<file path="config.mk">
export PLATFORM = ihp-sg13g2
export DESIGN_NAME = stopwatch
export DESIGN_NICKNAME = d
export VERILOG_FILES = /design/src/rtl/stopwatch_pkg.sv /design/src/rtl/stopwatch_bcd_digit.sv /design/src/rtl/stopwatch.sv
export SDC_FILE = /design/constraint.sdc
export NUM_CORES = 1
export LEC_CHECK = 0
export BUFFER_PORTS_ARGS = -buffer_cell sg13g2_buf_2
export CORE_MARGIN = 25
export CORE_UTILIZATION = 45
export CTS_BUF_LIST = sg13g2_buf_2 sg13g2_buf_4 sg13g2_buf_8
export DETAILED_ROUTE_END_ITERATION = 12
export GPL_ROUTABILITY_DRIVEN = 0
export PLACE_DENSITY = 0.66
export SLEW_MARGIN = 20
export SYNTH_ARGS = -nofsm -noshare
export SYNTH_HDL_FRONTEND = slang
export SYNTH_SLANG_ARGS = --single-unit
</file>
<file path="constraint.sdc">
create_clock -name clk -period 2.3 [get_ports clk]
set_clock_uncertainty 0.05 [all_clocks]
set_input_delay 0.23 -clock clk [delete_from_list [all_inputs] [get_ports clk]]
set_output_delay 0.23 -clock clk [all_outputs]
set_load 0.005 [all_outputs]
</file>
<file path="src/rtl/stopwatch_pkg.sv">
// Shared types and constants for the MM:SS BCD stopwatch.
package packs;
  typedef logic [3:0] BCDnumber_t;

  localparam int DIGITS = 4;
  // Index 0 is seconds units, index 3 is minutes tens.
  localparam BCDnumber_t DIGIT_MAX [DIGITS] = '{4'd9, 4'd5, 4'd9, 4'd5};
endpackage

</file>
<file path="src/rtl/stopwatch_bcd_digit.sv">
// One BCD digit counting up or down between 0 and MAX; wrap flags the carry/borrow out.
module bcd_digit
  import packs::*;
#(
  parameter BCDnumber_t MAX = 4'd9
) (
  input  logic       clk,
  input  logic       rst,
  input  logic       en,
  input  logic       down,
  output BCDnumber_t value,
  output logic       wrap
);

  // Combinational so the whole carry chain settles within one step.
  assign wrap = en && (down ? (value == 4'd0) : (value == MAX));

  always_ff @(posedge clk or negedge rst) begin
    if (!rst) begin
      value <= 4'd0;
    end else if (en) begin
      if (down) value <= (value == 4'd0) ? MAX : value - 4'd1;
      else      value <= (value == MAX) ? 4'd0 : value + 4'd1;
    end
  end

endmodule

</file>
<file path="src/rtl/stopwatch.sv">
// Four-digit MM:SS stopwatch with registered step/rollover strobes.
// Optional saturation at 59:59 / 00:00 when STOPWATCH_SAT_EN is defined.
module stopwatch
  import packs::*;
(
  input  logic       clk,
  input  logic       rst,
  input  logic       tick,
  input  logic       sign,
  output BCDnumber_t digit [DIGITS],
  output logic       pulse [DIGITS+1]
);

  logic en   [DIGITS];
  logic wrap [DIGITS];

`ifdef STOPWATCH_SAT_EN
  // At the limit for the current direction the step is suppressed entirely.
  logic at_limit;
  always_comb begin
    at_limit = 1'b1;
    for (int i = 0; i < DIGITS; i++) begin
      if (digit[i] != (sign ? 4'd0 : DIGIT_MAX[i])) at_limit = 1'b0;
    end
  end
  assign en[0] = tick && !at_limit;
`else
  assign en[0] = tick;
`endif

  generate
    for (genvar gi = 0; gi < DIGITS; gi++) begin : g_digit
      if (gi > 0) begin : g_chain
        assign en[gi] = en[gi-1] && wrap[gi-1];
      end
      bcd_digit #(.MAX(DIGIT_MAX[gi])) u_digit (
        .clk   (clk),
        .rst   (rst),
        .en    (en[gi]),
        .down  (sign),
        .value (digit[gi]),
        .wrap  (wrap[gi])
      );
    end
  endgenerate

  always_ff @(posedge clk or negedge rst) begin
    if (!rst) begin
      for (int i = 0; i <= DIGITS; i++) pulse[i] <= 1'b0;
    end else begin
      pulse[0] <= en[0];
      for (int i = 0; i < DIGITS; i++) pulse[i+1] <= wrap[i];
    end
  end

endmodule

</file>
<file path="ihp-sg13g2_excerpts/config.mk">
# Some lines of ihp-sg13g2/config.mk
# The design's config.mk overrides what is set with ?=.
export DONT_USE_CELLS += \
sg13g2_lgcp_1 \
sg13g2_sighold \
sg13g2_slgcp_1 \
sg13g2_dfrbp_2
export CORE_MARGIN ?= 17.5
export PLACE_DENSITY ?= 0.65
export MIN_ROUTING_LAYER    ?= Metal2
export MAX_ROUTING_LAYER    ?= Metal5
</file>
<file path="ihp-sg13g2_excerpts/tech.lef">
# Some lines of ihp-sg13g2/lef/sg13g2_tech.lef
LAYER Metal1
  TYPE ROUTING ;
  DIRECTION HORIZONTAL ;
  PITCH 0.42 ;
  WIDTH 0.16 ;
END Metal1
LAYER Metal2
  TYPE ROUTING ;
  DIRECTION VERTICAL ;
  PITCH 0.48 ;
  WIDTH 0.20 ;
END Metal2
LAYER Metal3
  TYPE ROUTING ;
  DIRECTION HORIZONTAL ;
  PITCH 0.42 ;
  WIDTH 0.20 ;
END Metal3
LAYER Metal4
  TYPE ROUTING ;
  DIRECTION VERTICAL ;
  PITCH 0.48 ;
  WIDTH 0.20 ;
END Metal4
LAYER Metal5
  TYPE ROUTING ;
  DIRECTION HORIZONTAL ;
  PITCH 0.42 ;
  WIDTH 0.20 ;
END Metal5
# Some lines of ihp-sg13g2/lef/sg13g2_stdcell.lef
SITE CoreSite
  CLASS CORE ;
  SIZE 0.48 BY 3.78 ;
END CoreSite
</file>
<file path="ihp-sg13g2_excerpts/setRC.tcl">
# Some lines of ihp-sg13g2/setRC.tcl
# kohm/um and pF/um, for estimates until the routed wires are extracted.
set_layer_rc -layer Metal2 -resistance 2.53519E-03 -capacitance 1.69121E-04
set_layer_rc -layer Metal3 -resistance 1.54329E-03 -capacitance 1.82832E-04
set_layer_rc -layer Metal4 -resistance 6.31424E-04 -capacitance 1.66454E-04
set_layer_rc -layer Metal5 -resistance 6.84051E-04 -capacitance 8.57431E-05
set_wire_rc -signal -resistance 2.07259E-03 -capacitance 1.73072E-04
set_wire_rc -clock -resistance 2.48603E-03 -capacitance 1.44812E-04
</file>
<file path="ihp-sg13g2_excerpts/cells.lib">
/* Parts of the Liberty data used for synthesis and timing (excerpt, values as in the source). It
   holds, for a selection of cell families, the type with the most instances after synthesis (run
   1). It also covers part of the worst setup path after layout (run 1). Delay tables are given for
   some arcs of that path. Of an arc's conditions, only those that set its delay on the path are
   kept. Other cells, attributes and tables are omitted. */
/* ihp-sg13g2/lib/sg13g2_stdcell_typ_1p20V_25C.lib */
library (sg13g2_stdcell_typ_1p20V_25C) {
  delay_model : table_lookup;
  capacitive_load_unit (1,pf);
  leakage_power_unit : "1pW";
  time_unit : "1ns";
  voltage_unit : "1V";
  nom_temperature : 25;
  nom_voltage : 1.2;
  operating_conditions (sg13g2_stdcell_typ_1p20V_25C) {
    process : 1;
    temperature : 25;
    voltage : 1.2;
  }
  lu_table_template (TIMING_DELAY_7x7ds1) {
    variable_1 : input_net_transition;
    variable_2 : total_output_net_capacitance;
  }
  cell (sg13g2_a21oi_1) {
    area : 9.072;
    cell_leakage_power : 114.477;
    pin (Y) {
      direction : "output";
      function : "!((A1*A2)+B1)";
    }
    pin (A1) {
      direction : "input";
      capacitance : 0.00301392;
    }
    pin (A2) {
      direction : "input";
      capacitance : 0.00304949;
    }
    pin (B1) {
      direction : "input";
      capacitance : 0.00287829;
    }
  }
  cell (sg13g2_a22oi_1) {
    area : 10.8486;
    pin (Y) {
      direction : "output";
      function : "!((A1*A2)+(B1*B2))";
      timing () {
        related_pin : "A2";
        timing_sense : negative_unate;
        timing_type : combinational;
        when : "(A1 * B1)";
        cell_fall (TIMING_DELAY_7x7ds1) {
          index_1 ("0.0186, 0.0966, 0.174, 0.3294, 0.6408, 1.263, 2.5074");
          index_2 ("0.001, 0.0234, 0.039, 0.0648, 0.108, 0.18, 0.3");
          values ( \
            "0.0483823, 0.143352, 0.207556, 0.313234, 0.489833, 0.783476, 1.27286", \
            "0.0785711, 0.180684, 0.24529, 0.35105, 0.527692, 0.821877, 1.31111", \
            "0.0991092, 0.213344, 0.280313, 0.387183, 0.563914, 0.857796, 1.34772", \
            "0.128457, 0.267354, 0.341973, 0.455268, 0.635353, 0.929886, 1.41931", \
            "0.169431, 0.35269, 0.443231, 0.572798, 0.768603, 1.07312, 1.56514", \
            "0.22376, 0.479604, 0.596449, 0.759849, 0.99071, 1.33081, 1.84813", \
            "0.296955, 0.653392, 0.818748, 1.03711, 1.3335, 1.7479, 2.33821" \
          );
        }
      }
    }
    pin (A1) {
      direction : "input";
      capacitance : 0.00310361;
    }
    pin (A2) {
      direction : "input";
      capacitance : 0.00309569;
    }
    pin (B1) {
      direction : "input";
      capacitance : 0.00303787;
    }
    pin (B2) {
      direction : "input";
      capacitance : 0.00301539;
    }
  }
  cell (sg13g2_buf_1) {
    area : 7.2576;
    pin (X) {
      direction : "output";
      function : "A";
      timing () {
        related_pin : "A";
        timing_sense : positive_unate;
        timing_type : combinational;
        cell_rise (TIMING_DELAY_7x7ds1) {
          index_1 ("0.0186, 0.0966, 0.174, 0.3294, 0.6408, 1.263, 2.5074");
          index_2 ("0.001, 0.0234, 0.039, 0.0648, 0.108, 0.18, 0.3");
          values ( \
            "0.0497009, 0.115315, 0.158891, 0.230819, 0.350969, 0.551218, 0.884669", \
            "0.0829743, 0.149228, 0.192875, 0.26469, 0.385024, 0.585176, 0.91895", \
            "0.103788, 0.170779, 0.214343, 0.286279, 0.406452, 0.606907, 0.940268", \
            "0.132908, 0.202704, 0.246186, 0.317797, 0.437829, 0.63809, 0.971759", \
            "0.172056, 0.249008, 0.292117, 0.363637, 0.483223, 0.683356, 1.01661", \
            "0.224761, 0.315172, 0.358203, 0.429152, 0.5489, 0.747993, 1.08054", \
            "0.295565, 0.406667, 0.45348, 0.525325, 0.64542, 0.845755, 1.1786" \
          );
        }
      }
    }
    pin (A) {
      direction : "input";
      capacitance : 0.00226339;
    }
  }
  cell (sg13g2_dfrbpq_1) {
    area : 48.9888;
    cell_leakage_power : 510.516;
    pin (Q) {
      direction : "output";
      function : "IQ";
    }
    pin (CLK) {
      direction : "input";
      capacitance : 0.00276968;
    }
    pin (D) {
      direction : "input";
      capacitance : 0.00141962;
    }
    pin (RESET_B) {
      direction : "input";
      capacitance : 0.00508666;
    }
    ff (IQ,IQN) {
      clear : "RESET_B'";
      clocked_on : "CLK";
      next_state : "D";
    }
  }
  cell (sg13g2_o21ai_1) {
    area : 9.072;
    cell_leakage_power : 126.64;
    pin (Y) {
      direction : "output";
      function : "!((A1+A2)*B1)";
    }
    pin (A1) {
      direction : "input";
      capacitance : 0.00337155;
    }
    pin (A2) {
      direction : "input";
      capacitance : 0.0033406;
    }
    pin (B1) {
      direction : "input";
      capacitance : 0.00320963;
    }
  }
}
</file>
# After elaboration in Yosys (flattened, before gate mapping)
# Index checks and enable logic that the tools add are counted.
# W data, S select, Z words.
# word_totals
reg_bits	21
latchBits	0
mem_bits_rw	0
romBits	0
inputBits	4
out_inout_bits	21
wordCells	48
mem_count	0
# classes
add_sub_neg	8
n_mul	0
div_mod_pow	0
magnitude_cmp	0
eq_ne	4
n_shift	0
n_mux	16
n_bitwise	0
n_reduce_logical	11
# ops
op	count
$mux W4	12
$add A4 B1 Y4 const B	4
$logic_not A4 Y1	4
$sub A4 B1 Y4 const B	4
$eq A4 B3 Y1 const B	2
$eq A4 B4 Y1 const B	2
$logic_and A1 B1 Y1	7
$mux W1	4

# Longest topological paths before layout
# Gate-level depths: netlist (run 1).
# depth
word_depth	9
depth_mapped	8
depth_no_buf	6

# Hierarchy
# Synthesis (run 1) repeated with hierarchy kept, for this count alone.
# unflattened
hier_cells	168
area_unflattened_um2	2723.3
# modules_own_cells
mod	instances	cells_per_inst	area_per_inst_um2	seq_area_each_um2
bcd_digit (g_digit[0].u_digit ...)	2	40	620.4	196.0
bcd_digit (g_digit[1].u_digit ...)	2	40	600.6	196.0
stopwatch	1	8	281.2	244.9

# Worst setup path before layout (run 1)
# Ideal clock, no wire load.
# synth_timing
path_type	input to register
start	input sign
end	register g_digit[3].u_digit.value[3]
setup_ns	0.135
t_arrival_ns	1.012
required_time_ns	2.115
slack_ns	1.102
path_stages	8
path_buffers	3
cell_sequence	buf_8 -> nor2b_1 -> a22oi_1 -> buf_4 -> or4_1 -> buf_4 -> nor2b_1 -> nor4_2
# synth_between
elab_chain_len	7
word_cells_on_any_way	10
cone_classes	4 x mux; 6 x reduce/logical
# synth_rtl
element	line_no	rtl
start, declared	stopwatch.sv:9	input logic sign,
$mux W1	stopwatch_bcd_digit.sv:16	assign wrap = en && (down ? (value == 4'd0) : (value == MAX));
$logic_and A1 B1 Y1	stopwatch_bcd_digit.sv:16	
$logic_and A1 B1 Y1	stopwatch.sv:34	assign en[gi] = en[gi-1] && wrap[gi-1];
$logic_and A1 B1 Y1	stopwatch_bcd_digit.sv:16	
$logic_and A1 B1 Y1	stopwatch.sv:34	
$logic_and A1 B1 Y1	stopwatch_bcd_digit.sv:16	
$logic_and A1 B1 Y1	stopwatch.sv:34	
end signal, assigned	stopwatch_bcd_digit.sv:22	if (down) value <= (value == 4'd0) ? MAX : value - 4'd1;
end signal, assigned	stopwatch_bcd_digit.sv:23	else value <= (value == MAX) ? 4'd0 : value + 4'd1;
end, declared	stopwatch_bcd_digit.sv:11	output BCDnumber_t value,
# Parallel ways exist; a longest one is shown, timed or not.
# A chain may end at the register's enable or synchronous reset.

# Final worst setup path (run 1)
# layout_timing
start	register g_digit[0].u_digit.value[3]
end	register g_digit[3].u_digit.value[3]
# layout_between
elab_chain_len	8
word_cells_on_any_way	9
cone_classes	1 x eq/ne; 1 x mux; 7 x reduce/logical
# layout_rtl
element	line_no
start, declared	stopwatch_bcd_digit.sv:11
start signal, assigned	stopwatch_bcd_digit.sv:22
start signal, assigned	stopwatch_bcd_digit.sv:23
$eq A4 B4 Y1 or $logic_not A4 Y1 (tied branches)	stopwatch_bcd_digit.sv:16
$mux W1 (*)	stopwatch_bcd_digit.sv:16
$logic_and A1 B1 Y1 (*)	stopwatch_bcd_digit.sv:16
$logic_and A1 B1 Y1 (*)	stopwatch.sv:34
$logic_and A1 B1 Y1	stopwatch_bcd_digit.sv:16
$logic_and A1 B1 Y1 (*)	stopwatch.sv:34
$logic_and A1 B1 Y1	stopwatch_bcd_digit.sv:16
$logic_and A1 B1 Y1 (*)	stopwatch.sv:34
# Every way passes the cells marked *; elsewhere a longest branch is shown, timed or not.

# Cells and area after synthesis (run 1), for the excerpt's cell types
# synth_cells_by_type
cell_type	count	area_um2
dfrbpq_1	21	1028.8
o21ai_1	19	172.4
a21oi_1	15	136.1
a22oi_1	7	75.9
buf_1	5	36.3
types not in the excerpt (30)	107	1139.4
total	174	2588.9

# Slew, load and delay along the final worst setup path (run 1)
# Extracted parasitics: loads include the wires, and delays are computed at the effective capacitance, not at the whole load.
# layout_path_start
path_type	register to register
launch_clk_at_ns	0.1911
# layout_path_arcs
cell_type	arc	edge_in_out	input_wire_delay_ns	in_slew_ns	load_pF	arc_delay_ns	out_arrival_ns
dfrbpq_1	CLK->Q	rise->rise	0.0000	0.0420	0.0131	0.2027	0.3938
buf_1	A->X	rise->rise	0.0001	0.0618	0.0408	0.1822	0.5761
and2_1	B->X	rise->rise	0.0009	0.1713	0.0038	0.1310	0.7080
a22oi_1	A2->Y	rise->fall	0.0000	0.0337	0.0333	0.1914	0.8993
or4_1	A->X	fall->fall	0.0003	0.2123	0.0281	0.3387	1.2383
nor2b_1	B_N->Y	fall->fall	0.0004	0.1179	0.0064	0.1113	1.3500
nor4_2	B->Y	fall->rise	0.0000	0.0386	0.0032	0.1264	1.4764
# layout_path_end
t_arrival_ns	1.4764
required_time_ns	2.3083
slack_ns	0.8319

==> flow_metrics.tcl, run 1 <==
set metrics [dict create \
    n_tap_cell 0 \
    wire_per_inst_um 23.71 \
    grt_pass1_wl_um 8157 \
    cts_buffers 5 \
    ys_seq_area_frac 0.3974 \
    path_cells "buf_1 > and2_1 > a22oi_1 > or4_1 > nor2b_1 > nor4_2" \
    regArea_mm2 0.001029 \
    layout_commonest_cell "buf_2" \
    synth_compound_area_frac 0.1793 \
    cap_violations 0 \
    dominantRegCellSynth "dfrbpq_1" \
    hold_viol 0 \
    ys_ff_latch 21 \
    peakVddDrop_uv 2806 \
    start_util 0.4784 \
    root_buffer "buf_4" \
    crit_path_max_incr_delay_ns 0.34 \
    synth_nets 178 \
    setup.worst_path.class "flop to flop" \
    p_leak_nw 168.3 \
    worstPathRequired_ns 2.31 \
    final.setup.tns_ns 0 \
    cts_tree "done" \
    postCtsHoldBufs 0 \
    die_area_mm2 0.01584 \
    p_per_area_mw_per_mm2 452.9 \
    cp-start-kind "flop" \
    fp.dieH_um 125.9 \
    drv_fanout 0 \
    worst_slack_ns 0.8319 \
    antenna_found_initial 0 \
    worstMarginPinSlew_ns 0.3041 \
    cts_sinks 21 \
    r2r-end "g_digit[3].u_digit.value[3]$_DFFE_PN0P_" \
    dr.pass1.iters 4 \
    syn_area_mm2 0.002589 \
    max_freq_mhz 681.2 \
    multi_input_area_mm2 0.001346 \
    drive_above_1_share 0.1784 \
    reg2regPathDepth 6 \
    die-width_um 125.9 \
    wl_metal3_um 2249 \
    yosys.area_share.simple 0.2887 \
    rr_startpoint "g_digit[0].u_digit.value[3]$_DFFE_PN0P_" \
    final_core_utilization 0.5320 \
    clkTransAtPathRegs_ns 0.04 \
    clkLatencyLatePin_ns 0.19 \
    synth-xor-area-share 0.04485 \
    overflow 0 \
    route.metal4.wl_um 88 \
    area_growth_pct 11.21 \
    maxSlewHeadroom 0.8787 \
    grt_max_degree 9 \
    ys_types 35 \
    synth.avg_cell_area_um2 14.88 \
    antenna_left 0 \
    grt_util_all_layers 0.04537 \
    status "complete, no violations" \
    fin_crit_ns 1.468 \
    diodes 0 \
    muxShareOfSynthArea 0.007008 \
    setup_viol 0 \
    top_layer "Metal4" \
    critPathMaxFanout 8 \
    slowest_stage "or4_1" \
    grt_pass1_vias 1309 \
    rsz0062_at_grt "no" \
    portBuffers 24 \
    final-max-slew-violation-count 0 \
    mostFrequentLayoutCells "buf_2 (24), dfrbpq_1 (21), o21ai_1 (19), buf_1 (19)" \
    worstPathArrival_ns 1.48 \
    wl_metal2_um 2713 \
    vias 1380 \
    cts_setup_buffers 0 \
    drt_iter0_markers 83 \
    netlist_instances 174 \
    fill_cells 331 \
    post_cts_resized 0 \
    ctsHtreeMaxLevel 2 \
    nets 216 \
    crit_path_end_kind "flop" \
    hold_path_depth 1 \
    routed_via_density 6.479 \
    dpl_worst_slack_ns 0.7065 \
    r2r_slack_ns 0.83 \
    num_rows 19 \
    cp-startpoint "g_digit[0].u_digit.value[3]$_DFFE_PN0P_" \
    synth_comb_area_leader "simple AND/OR/NAND/NOR gates" \
    dpl.hpwl_um 3920 \
    clk_path_buf_depth 2 \
    fin_crit_sh 0.6383 \
    routed_wl_um 5051 \
    drcViolationCount 0 \
    yosysWarnings 1 \
    ios 25 \
    core_mm2 0.005412 \
    crit_end "g_digit[3].u_digit.value[3]$_DFFE_PN0P_" \
    hp-class "input pin to flop" \
]
==> logic make-up (layout without fill, tap and decap cells) <==
kind of cell,Yosys count,after routing
and+or+nand+nor,75,75
muxes,1,1
xor gates and xnor gates,8,8
buffers and inverters,22,61
DFF,21,21
AOI/OAI and AO/OA,47,47
==> routing by layer <==
layer	vias up	global-route usage
Metal5	-	0
Metal3	31	0.06921
Metal2	635	0.1180
Metal4	0	0
Metal1	714	-
==> layout make-up <==
cell class | instances | area share
multi-input cells | 131 | 0.4675
flip-flops and latches | 21 | 0.3573
repair buffers | 43 | 0.1235
clock buffers | 5 | 0.02520
inverters | 10 | 0.02079
clock inverters | 3 | 0.005671
==> power breakdown <==
group | internal [W] | switching (W)
Combinational | 0.000202 | 0.000243
Sequential | 0.000613 | 0.0000786
Clock | 0.0000839 | 0.0000831
Total | 0.000899 | 0.000404
==> Yosys cell counts (all sizes together), types with 2 or more instances <==
| cell | number | area (µm²) |
|---|---|---|
| or4 | 3 | 45.36 |
| nand4 | 5 | 54.43 |
| nor4 | 6 | 87.09 |
| nor3 | 7 | 70.76 |
| o21ai | 19 | 172.4 |
| xnor2 | 6 | 87.09 |
| a22oi | 7 | 75.94 |
| dfrbpq | 21 | 1029 |
| nand2b | 5 | 50.80 |
| a21oi | 16 | 150.6 |
| nor2 | 15 | 108.9 |
| xor2 | 2 | 29.03 |
| buf | 12 | 154.2 |
| a21o | 4 | 50.80 |
| nand3 | 7 | 63.50 |
| or3 | 3 | 41.73 |
| nor2b | 9 | 81.65 |
| nand3b | 2 | 25.40 |
| and2 | 6 | 54.43 |
| nand2 | 5 | 36.29 |
| inv | 10 | 59.88 |
==> state kept, by name, indices dropped and copies added (netlist names) <==
| signal | count |
|---|---|
| g_digit.u_digit.value | 16 |
| pulse | 5 |
==> critical path, delay by kind of cell (launching register included) <==
family	cells	cell delay, ns
and+or+nand+nor	4	0.71
AOI/OAI and AO/OA	1	0.19
buffers and inverters	1	0.18
DFF	1	0.20
==> metrics by stage <==
stage / cells / instance area (µm²) / hold WS (ns) / total power, W
after global placement: 205 / 2791 / 0.2895 / 0.001125
after floorplan: 174 / 2589 / 0.2122 / 0.001015
after CTS: 213 / 2879 / 0.1303 / 0.001312
after detailed placement: 205 / 2791 / 0.2880 / 0.001144
after global routing: 213 / 2879 / 0.1315 / 0.001393
final: 213 / 2879 / 0.1364 / 0.001304
==> how the worst min path moves through the flow <==
stage,startpoint,endpoint,slack (ns)
after floorplan,tick,pulse[4]$_DFF_PN0_,0.21
after global placement,g_digit[3].u_digit.value[1]$_DFFE_PN0P_,pulse[0]$_DFF_PN0_,0.29
after detailed placement,g_digit[3].u_digit.value[0]$_DFFE_PN0P_,g_digit[3].u_digit.value[0]$_DFFE_PN0P_,0.29
after CTS,tick,pulse[4]$_DFF_PN0_,0.13
after global routing,tick,pulse[4]$_DFF_PN0_,0.13
final,tick,pulse[4]$_DFF_PN0_,0.14
(Power assumes the default switching activity.)
==> inputs of run 2 (changes only) <==
==> constraint.sdc (replaced) <==
create_clock -name clk -period 1.45 [get_ports clk]
set_clock_uncertainty 0.05 [all_clocks]
set_input_delay 0.145 -clock clk [delete_from_list [all_inputs] [get_ports clk]]
set_output_delay 0.145 -clock clk [all_outputs]
set_load 0.005 [all_outputs]
==> run 2 against run 1 <==
  * Register-to-register slack worse by 0.66 ns
  * Sequential share of layout area shrank 0.27 points
  * Hold slack lost 0.087 ns
  * Largest cell class unchanged
  * Clock-buffer cell count did not move
  * Maximum frequency rose by 15%
  * Critical endpoint unchanged
  * Global-route usage did not move
==> flow_metrics.tcl, run 2 (synthesis gave the netlist of run 1 again) <==
set metrics [dict create \
    status "complete, no violations" \
    peakVddDrop_uv 5704 \
    p_leak_nw 164.2 \
    hold_ws_ns 0.04926 \
    r2r-end "g_digit[3].u_digit.value[3]$_DFFE_PN0P_" \
    worstPathRequired_ns 1.46 \
    drive_above_1_share 0.1759 \
    cts_buffers 5 \
    fin_crit_ns 1.276 \
    hold_path_end "pulse[4]$_DFF_PN0_" \
    cp-start-kind "flop" \
    nets 219 \
    stdcell_area_mm2 0.002901 \
    largest_reg_flops 16 \
    area_growth_pct 12.05 \
    ios 25 \
    placed_area_mm2 0.002812 \
    die_area_mm2 0.01584 \
    grt_util_all_layers 0.04537 \
    antenna_left 0 \
    r2r_slack_ns 0.17 \
    num_rows 19 \
    crit_path_end_kind "flop" \
    setup.worst_path.class "flop to flop" \
    clk_path_buf_depth 2 \
    grt_pass1_wl_um 8251 \
    rr_startpoint "g_digit[2].u_digit.value[0]$_DFFE_PN0P_" \
    ctsHtreeMaxLevel 2 \
    rsz0062_at_grt "no" \
    core_mm2 0.005412 \
    postCtsHoldBufs 0 \
    layout_commonest_cell "buf_2" \
    wire_per_inst_um 23.57 \
    fp.dieH_um 125.9 \
    hold_path_depth 1 \
    maxSlewHeadroom 0.8928 \
    cap_violations 0 \
    max_freq_mhz 783.9 \
    worstMarginPinSlew_ns 0.2688 \
    mostFrequentLayoutCells "buf_2 (24), buf_1 (22), dfrbpq_1 (21), o21ai_1 (19)" \
    final-max-slew-violation-count 0 \
    diodes 0 \
    hold_viol 0 \
    cts_setup_buffers 0 \
    grt_max_degree 9 \
    start_util 0.4784 \
    overflow 0 \
    root_buffer "buf_4" \
    n_tap_cell 0 \
    hp-class "input pin to flop" \
    hold_start "tick" \
    final.setup.tns_ns 0 \
    drcViolationCount 0 \
    dpl.hpwl_um 3936 \
    routed_wl_um 5091 \
    fin_crit_sh 0.8798 \
    cts_tree "done" \
    portBuffers 24 \
    drt_iter0_markers 167 \
    clkTransAtPathRegs_ns 0.04 \
    clkLatencyLatePin_ns 0.19 \
    dr.pass1.iters 4 \
    p_per_area_mw_per_mm2 714.2 \
    drv_fanout 0 \
    largestRegisters "g_digit.u_digit.value x16, pulse x5" \
    routed_via_density 6.537 \
    top_register "g_digit.u_digit.value" \
    critPathMaxFanout 8 \
    antenna_found_initial 0 \
    reg2regPathDepth 5 \
    grt_pass1_vias 1348 \
    worstPathArrival_ns 1.28 \
    cts_sinks 21 \
    setup_viol 0 \
    die-width_um 125.9 \
    post_cts_resized 0 \
    vias 1412 \
]
run 2: cell count changes in the layout (fill, tap and decap cells not counted), sizes merged:
cell  delta
buf      +3
run 2: per-layer routing:
layer	track usage	routed length [µm]	vias to the layer above
Metal1	-	-	716
Metal2	0.1186	2645	651
Metal3	0.06876	2259	45
Metal4	0	186	0
Metal5	0	0	-
run 2: worst max path at each step:
stage,startpoint,cells after the start,to,slack [ns]
6_report,g_digit[2].u_digit.value[0]$_DFFE_PN0P_,5,g_digit[3].u_digit.value[3]$_DFFE_PN0P_,0.17
5_1_grt,g_digit[1].u_digit.value[3]$_DFFE_PN0P_,5,g_digit[3].u_digit.value[3]$_DFFE_PN0P_,0.08
4_1_cts,g_digit[2].u_digit.value[0]$_DFFE_PN0P_,5,g_digit[3].u_digit.value[3]$_DFFE_PN0P_,0.19
3_3_place_gp,sign,7,g_digit[3].u_digit.value[3]$_DFFE_PN0P_,0.18
3_5_place_dp,sign,7,g_digit[3].u_digit.value[3]$_DFFE_PN0P_,0.12
2_1_floorplan,g_digit[0].u_digit.value[3]$_DFFE_PN0P_,8,g_digit[3].u_digit.value[3]$_DFFE_PN0P_,0.27
run 2: metrics by stage:
| step | std cells | setup WS (ns) | power, W | utilization |
|---|---|---|---|---|
| after floorplan | 174 | 0.2704 | 0.001609 | - |
| after global placement | 208 | 0.1808 | 0.001791 | 0.5196 |
| after detailed placement | 208 | 0.1195 | 0.001817 | 0.5196 |
| after CTS | 216 | 0.1916 | 0.002090 | 0.5360 |
| after global routing | 216 | 0.08439 | 0.002215 | 0.5360 |
| final | 216 | 0.1743 | 0.002072 | 0.5360 |
run 2: worst max-delay path, stage by stage, from the launching register on:
cell,delay (ns)
dfrbpq_1,0.26
nor2b_1,0.19
a22oi_1,0.11
or4_1,0.29
nor2b_1,0.11
nor4_2,0.13
run 2: area by class of cell:
| type | instances | area, µm² |
|---|---|---|
| fill | 338 | 2511 |
| multi-input combinational | 131 | 1346 |
| sequential | 21 | 1029 |
| timing repair buffer | 46 | 377.4 |
| clock buffer | 5 | 72.58 |
| inverter | 10 | 59.88 |
| clock inverter | 3 | 16.33 |
run 2: power breakdown:
part,internal [W],switching [W]
Clock,0.000133,0.000135
Combinational,0.000326,0.000388
Sequential,0.000972,0.000118
==> inputs of run 3 (changes only) <==
--- a/config.mk
+++ b/config.mk
@@ -5,13 +5,14 @@
 export SDC_FILE = /design/constraint.sdc
 export NUM_CORES = 1
 export LEC_CHECK = 0
+export ABC_AREA = 1
 export BUFFER_PORTS_ARGS = -buffer_cell sg13g2_buf_2
 export CORE_MARGIN = 25
 export CORE_UTILIZATION = 45
 export CTS_BUF_LIST = sg13g2_buf_2 sg13g2_buf_4 sg13g2_buf_8
 export DETAILED_ROUTE_END_ITERATION = 12
 export GPL_ROUTABILITY_DRIVEN = 0
-export PLACE_DENSITY = 0.66
+export PLACE_DENSITY = 0.67
 export SLEW_MARGIN = 20
 export SYNTH_ARGS = -nofsm -noshare
 export SYNTH_HDL_FRONTEND = slang
==> run 3 against run 2 <==
  * Via count fell by 17%
  * Critical path depth is 3 higher
  * Power is 11% higher
  * First-iteration DRC count is 56% lower
  * Non-clock buffer count fell by 12
  * Core utilization grew 1.7 points
  * Design area fell by 7.9%
  * Clock-buffer cell count unchanged
  * Routed wire length down 17%
  * Sequential share of layout area rose by 3.0 points
==> flow_metrics.tcl, run 3 <==
set metrics [dict create \
    status "complete, no violations" \
    ys_seq_area_frac 0.4423 \
    synth.avg_cell_area_um2 13.60 \
    r2r-end "g_digit[2].u_digit.value[1]$_DFFE_PN0P_" \
    routed_wl_um 4230 \
    cts_buffers 5 \
    crit_path_end_kind "flop" \
    drcViolationCount 0 \
    start_util 0.4812 \
    vias 1165 \
    setup_viol 0 \
    rr_startpoint "g_digit[0].u_digit.value[0]$_DFFE_PN0P_" \
    drt_iter0_markers 73 \
    cts_tree "done" \
    dominantRegCellSynth "dfrbpq_1" \
    final.setup.tns_ns 0 \
    hold_viol 0 \
    mostFrequentLayoutCells "nand2_1 (39), buf_2 (24), dfrbpq_1 (21), inv_1 (19), nor2_1 (18)" \
    wl_metal2_um 2192 \
    largest_reg_flops 16 \
    final_core_utilization 0.5529 \
    grt_util_all_layers 0.04317 \
    p_per_area_mw_per_mm2 857.5 \
    antenna_found_initial 0 \
    synth_top_area_cell "dfrbpq_1" \
    area_growth_pct 14.90 \
    critPathMaxFanout 7 \
    fin_crit_sh 0.8807 \
    routed_via_density 5.574 \
    portBuffers 24 \
    wire_per_inst_um 20.24 \
    yosysTopAreaCellShare 0.4423 \
    synth_commonest_cells "nand2_1 (39), dfrbpq_1 (21), nor2_1 (18)" \
    fill_cells 284 \
    die-width_um 121.9 \
    cts_sinks 21 \
    dpl_worst_slack_ns 0.1041 \
    grt_pass1_wl_um 7084 \
    syn_area_mm2 0.002326 \
    layout_commonest_cell "nand2_1" \
    dr.pass1.iters 4 \
    worstPathArrival_ns 1.29 \
    worstMarginPinSlew_ns 0.2364 \
    max_freq_mhz 783.1 \
    die_area_mm2 0.01486 \
    clkLatencyLatePin_ns 0.19 \
    reg2regPathDepth 8 \
    yosysWarnings 1 \
    r2r_slack_ns 0.17 \
    ios 25 \
    fp.dieH_um 121.9 \
    num_rows 18 \
    rsz0062_at_grt "no" \
    netlist_instances 171 \
    worst_slack_ns 0.1730 \
    synth_nets 175 \
    core_mm2 0.004834 \
    clk_path_buf_depth 2 \
    drive_above_1_share 0.2010 \
    antenna_left 0 \
    n_tap_cell 0 \
    overflow 0 \
    p_leak_nw 145.3 \
    p_total_w 0.002292 \
    diodes 0 \
    wl_metal3_um 1857 \
    dpl.hpwl_um 3435 \
    ctsHtreeMaxLevel 2 \
    fin_crit_ns 1.277 \
    grt_max_degree 9 \
    maxSlewHeadroom 0.9057 \
    route.metal4.wl_um 180 \
    cp-start-kind "flop" \
    peakVddDrop_uv 8331 \
    final-max-slew-violation-count 0 \
    worstPathRequired_ns 1.46 \
    postCtsHoldBufs 0 \
    largestRegisters "g_digit.u_digit.value x16, pulse x5" \
    clkTransAtPathRegs_ns 0.05 \
    setup.worst_path.class "flop to flop" \
    yosysMostFrequentCell "nand2_1" \
    hold_ws_ns 0.1156 \
    grt_pass1_vias 1176 \
    cp-startpoint "g_digit[0].u_digit.value[0]$_DFFE_PN0P_" \
    cap_violations 0 \
    ys_types 24 \
    top_register "g_digit.u_digit.value" \
    ys_ff_latch 21 \
    ys_top_cells_by_area "dfrbpq_1 (44%), nand2_1 (12%), xnor2_1 (6.2%), nor2_1 (5.6%), o21ai_1 (5.5%)" \
    root_buffer "buf_4" \
    drv_fanout 0 \
    nets 212 \
    hp-class "input pin to async pin" \
]
## run 3: cell count changes after synthesis, sizes merged, moves of 6 or more
cell,before,now
nor2b,9,2
inv,10,18
nand2,5,43
and2,6,0
buf,12,4
a22oi,7,1
nor2,15,23
## run 3: area by class of cell
cell class,count,area (µm²),share of cell area
multi-input combinational,128,1159,0.4338
sequential,21,1029,0.3849
timing repair buffer,34,290.3,0.1086
inverter,18,105.2,0.03938
clock buffer,5,72.58,0.02716
clock inverter,3,16.33,0.006110
## run 3: power by group
| group | switching (W) | total [W] | internal, W |
|---|---|---|---|
| Sequential | 0.000171 | 0.00122 | 0.00105 |
| Combinational | 0.000430 | 0.000807 | 0.000377 |
| Clock | 0.000135 | 0.000268 | 0.000133 |
| Total | 0.000735 | 0.00229 | 0.00156 |
## run 3: routing by layer
layer | GRT usage | vias to the layer above | part of all wire
Metal4 | 0.002263 | 0 | 0.043
Metal1 | - | 641 | -
Metal3 | 0.06647 | 35 | 0.44
Metal2 | 0.1093 | 489 | 0.52
Metal5 | 0 | - | 0
## run 3: kinds of logic (layout without fill, tap and decap cells)
logic type             count (synthesis)  after routing  synth area share
AND/OR/NAND/NOR                       90             90            0.3190
buffers and inverters                 22             60           0.05928
XOR/XNOR                              12             12           0.07488
AO/OA/AOI/OAI                         26             26            0.1045
flip-flops                            21             21            0.4423
## run 3: worst max-delay path by stage
stage                     slack [ns]  cells past startpoint                                      end
after floorplan                 0.38                      8  g_digit[3].u_digit.value[1]$_DFFE_PN0P_
after global placement          0.15                      8  g_digit[3].u_digit.value[2]$_DFFE_PN0P_
after detailed placement        0.10                      8  g_digit[3].u_digit.value[1]$_DFFE_PN0P_
after CTS                        0.1                      8  g_digit[3].u_digit.value[1]$_DFFE_PN0P_
after global routing            0.07                      8                       pulse[0]$_DFF_PN0_
final                           0.17                      8  g_digit[2].u_digit.value[1]$_DFFE_PN0P_
## run 3: worst max-delay path, cell delays in order (launching register included)
cell and delay (ns):
dfrbpq_1 0.25, nor2_2 0.12, nand2_2 0.08, o21ai_1 0.16, nand2_2 0.13, nor2b_2 0.09, buf_1 0.16, nand2_1 0.07
o21ai_1 0.04
## run 3: metrics by stage
step / instance area, µm² / std cells
final: 2673 / 209
after global routing: 2673 / 209
after CTS: 2658 / 207
after detailed placement: 2569 / 199
after global placement: 2569 / 199
after floorplan: 2326 / 171
## run 3: what timing repair did
action / 4_1_cts / 5_1_grt
setup buffers: 0 / 2
resized for setup: 0 / 0
setup endpoints to repair: 0 / 3
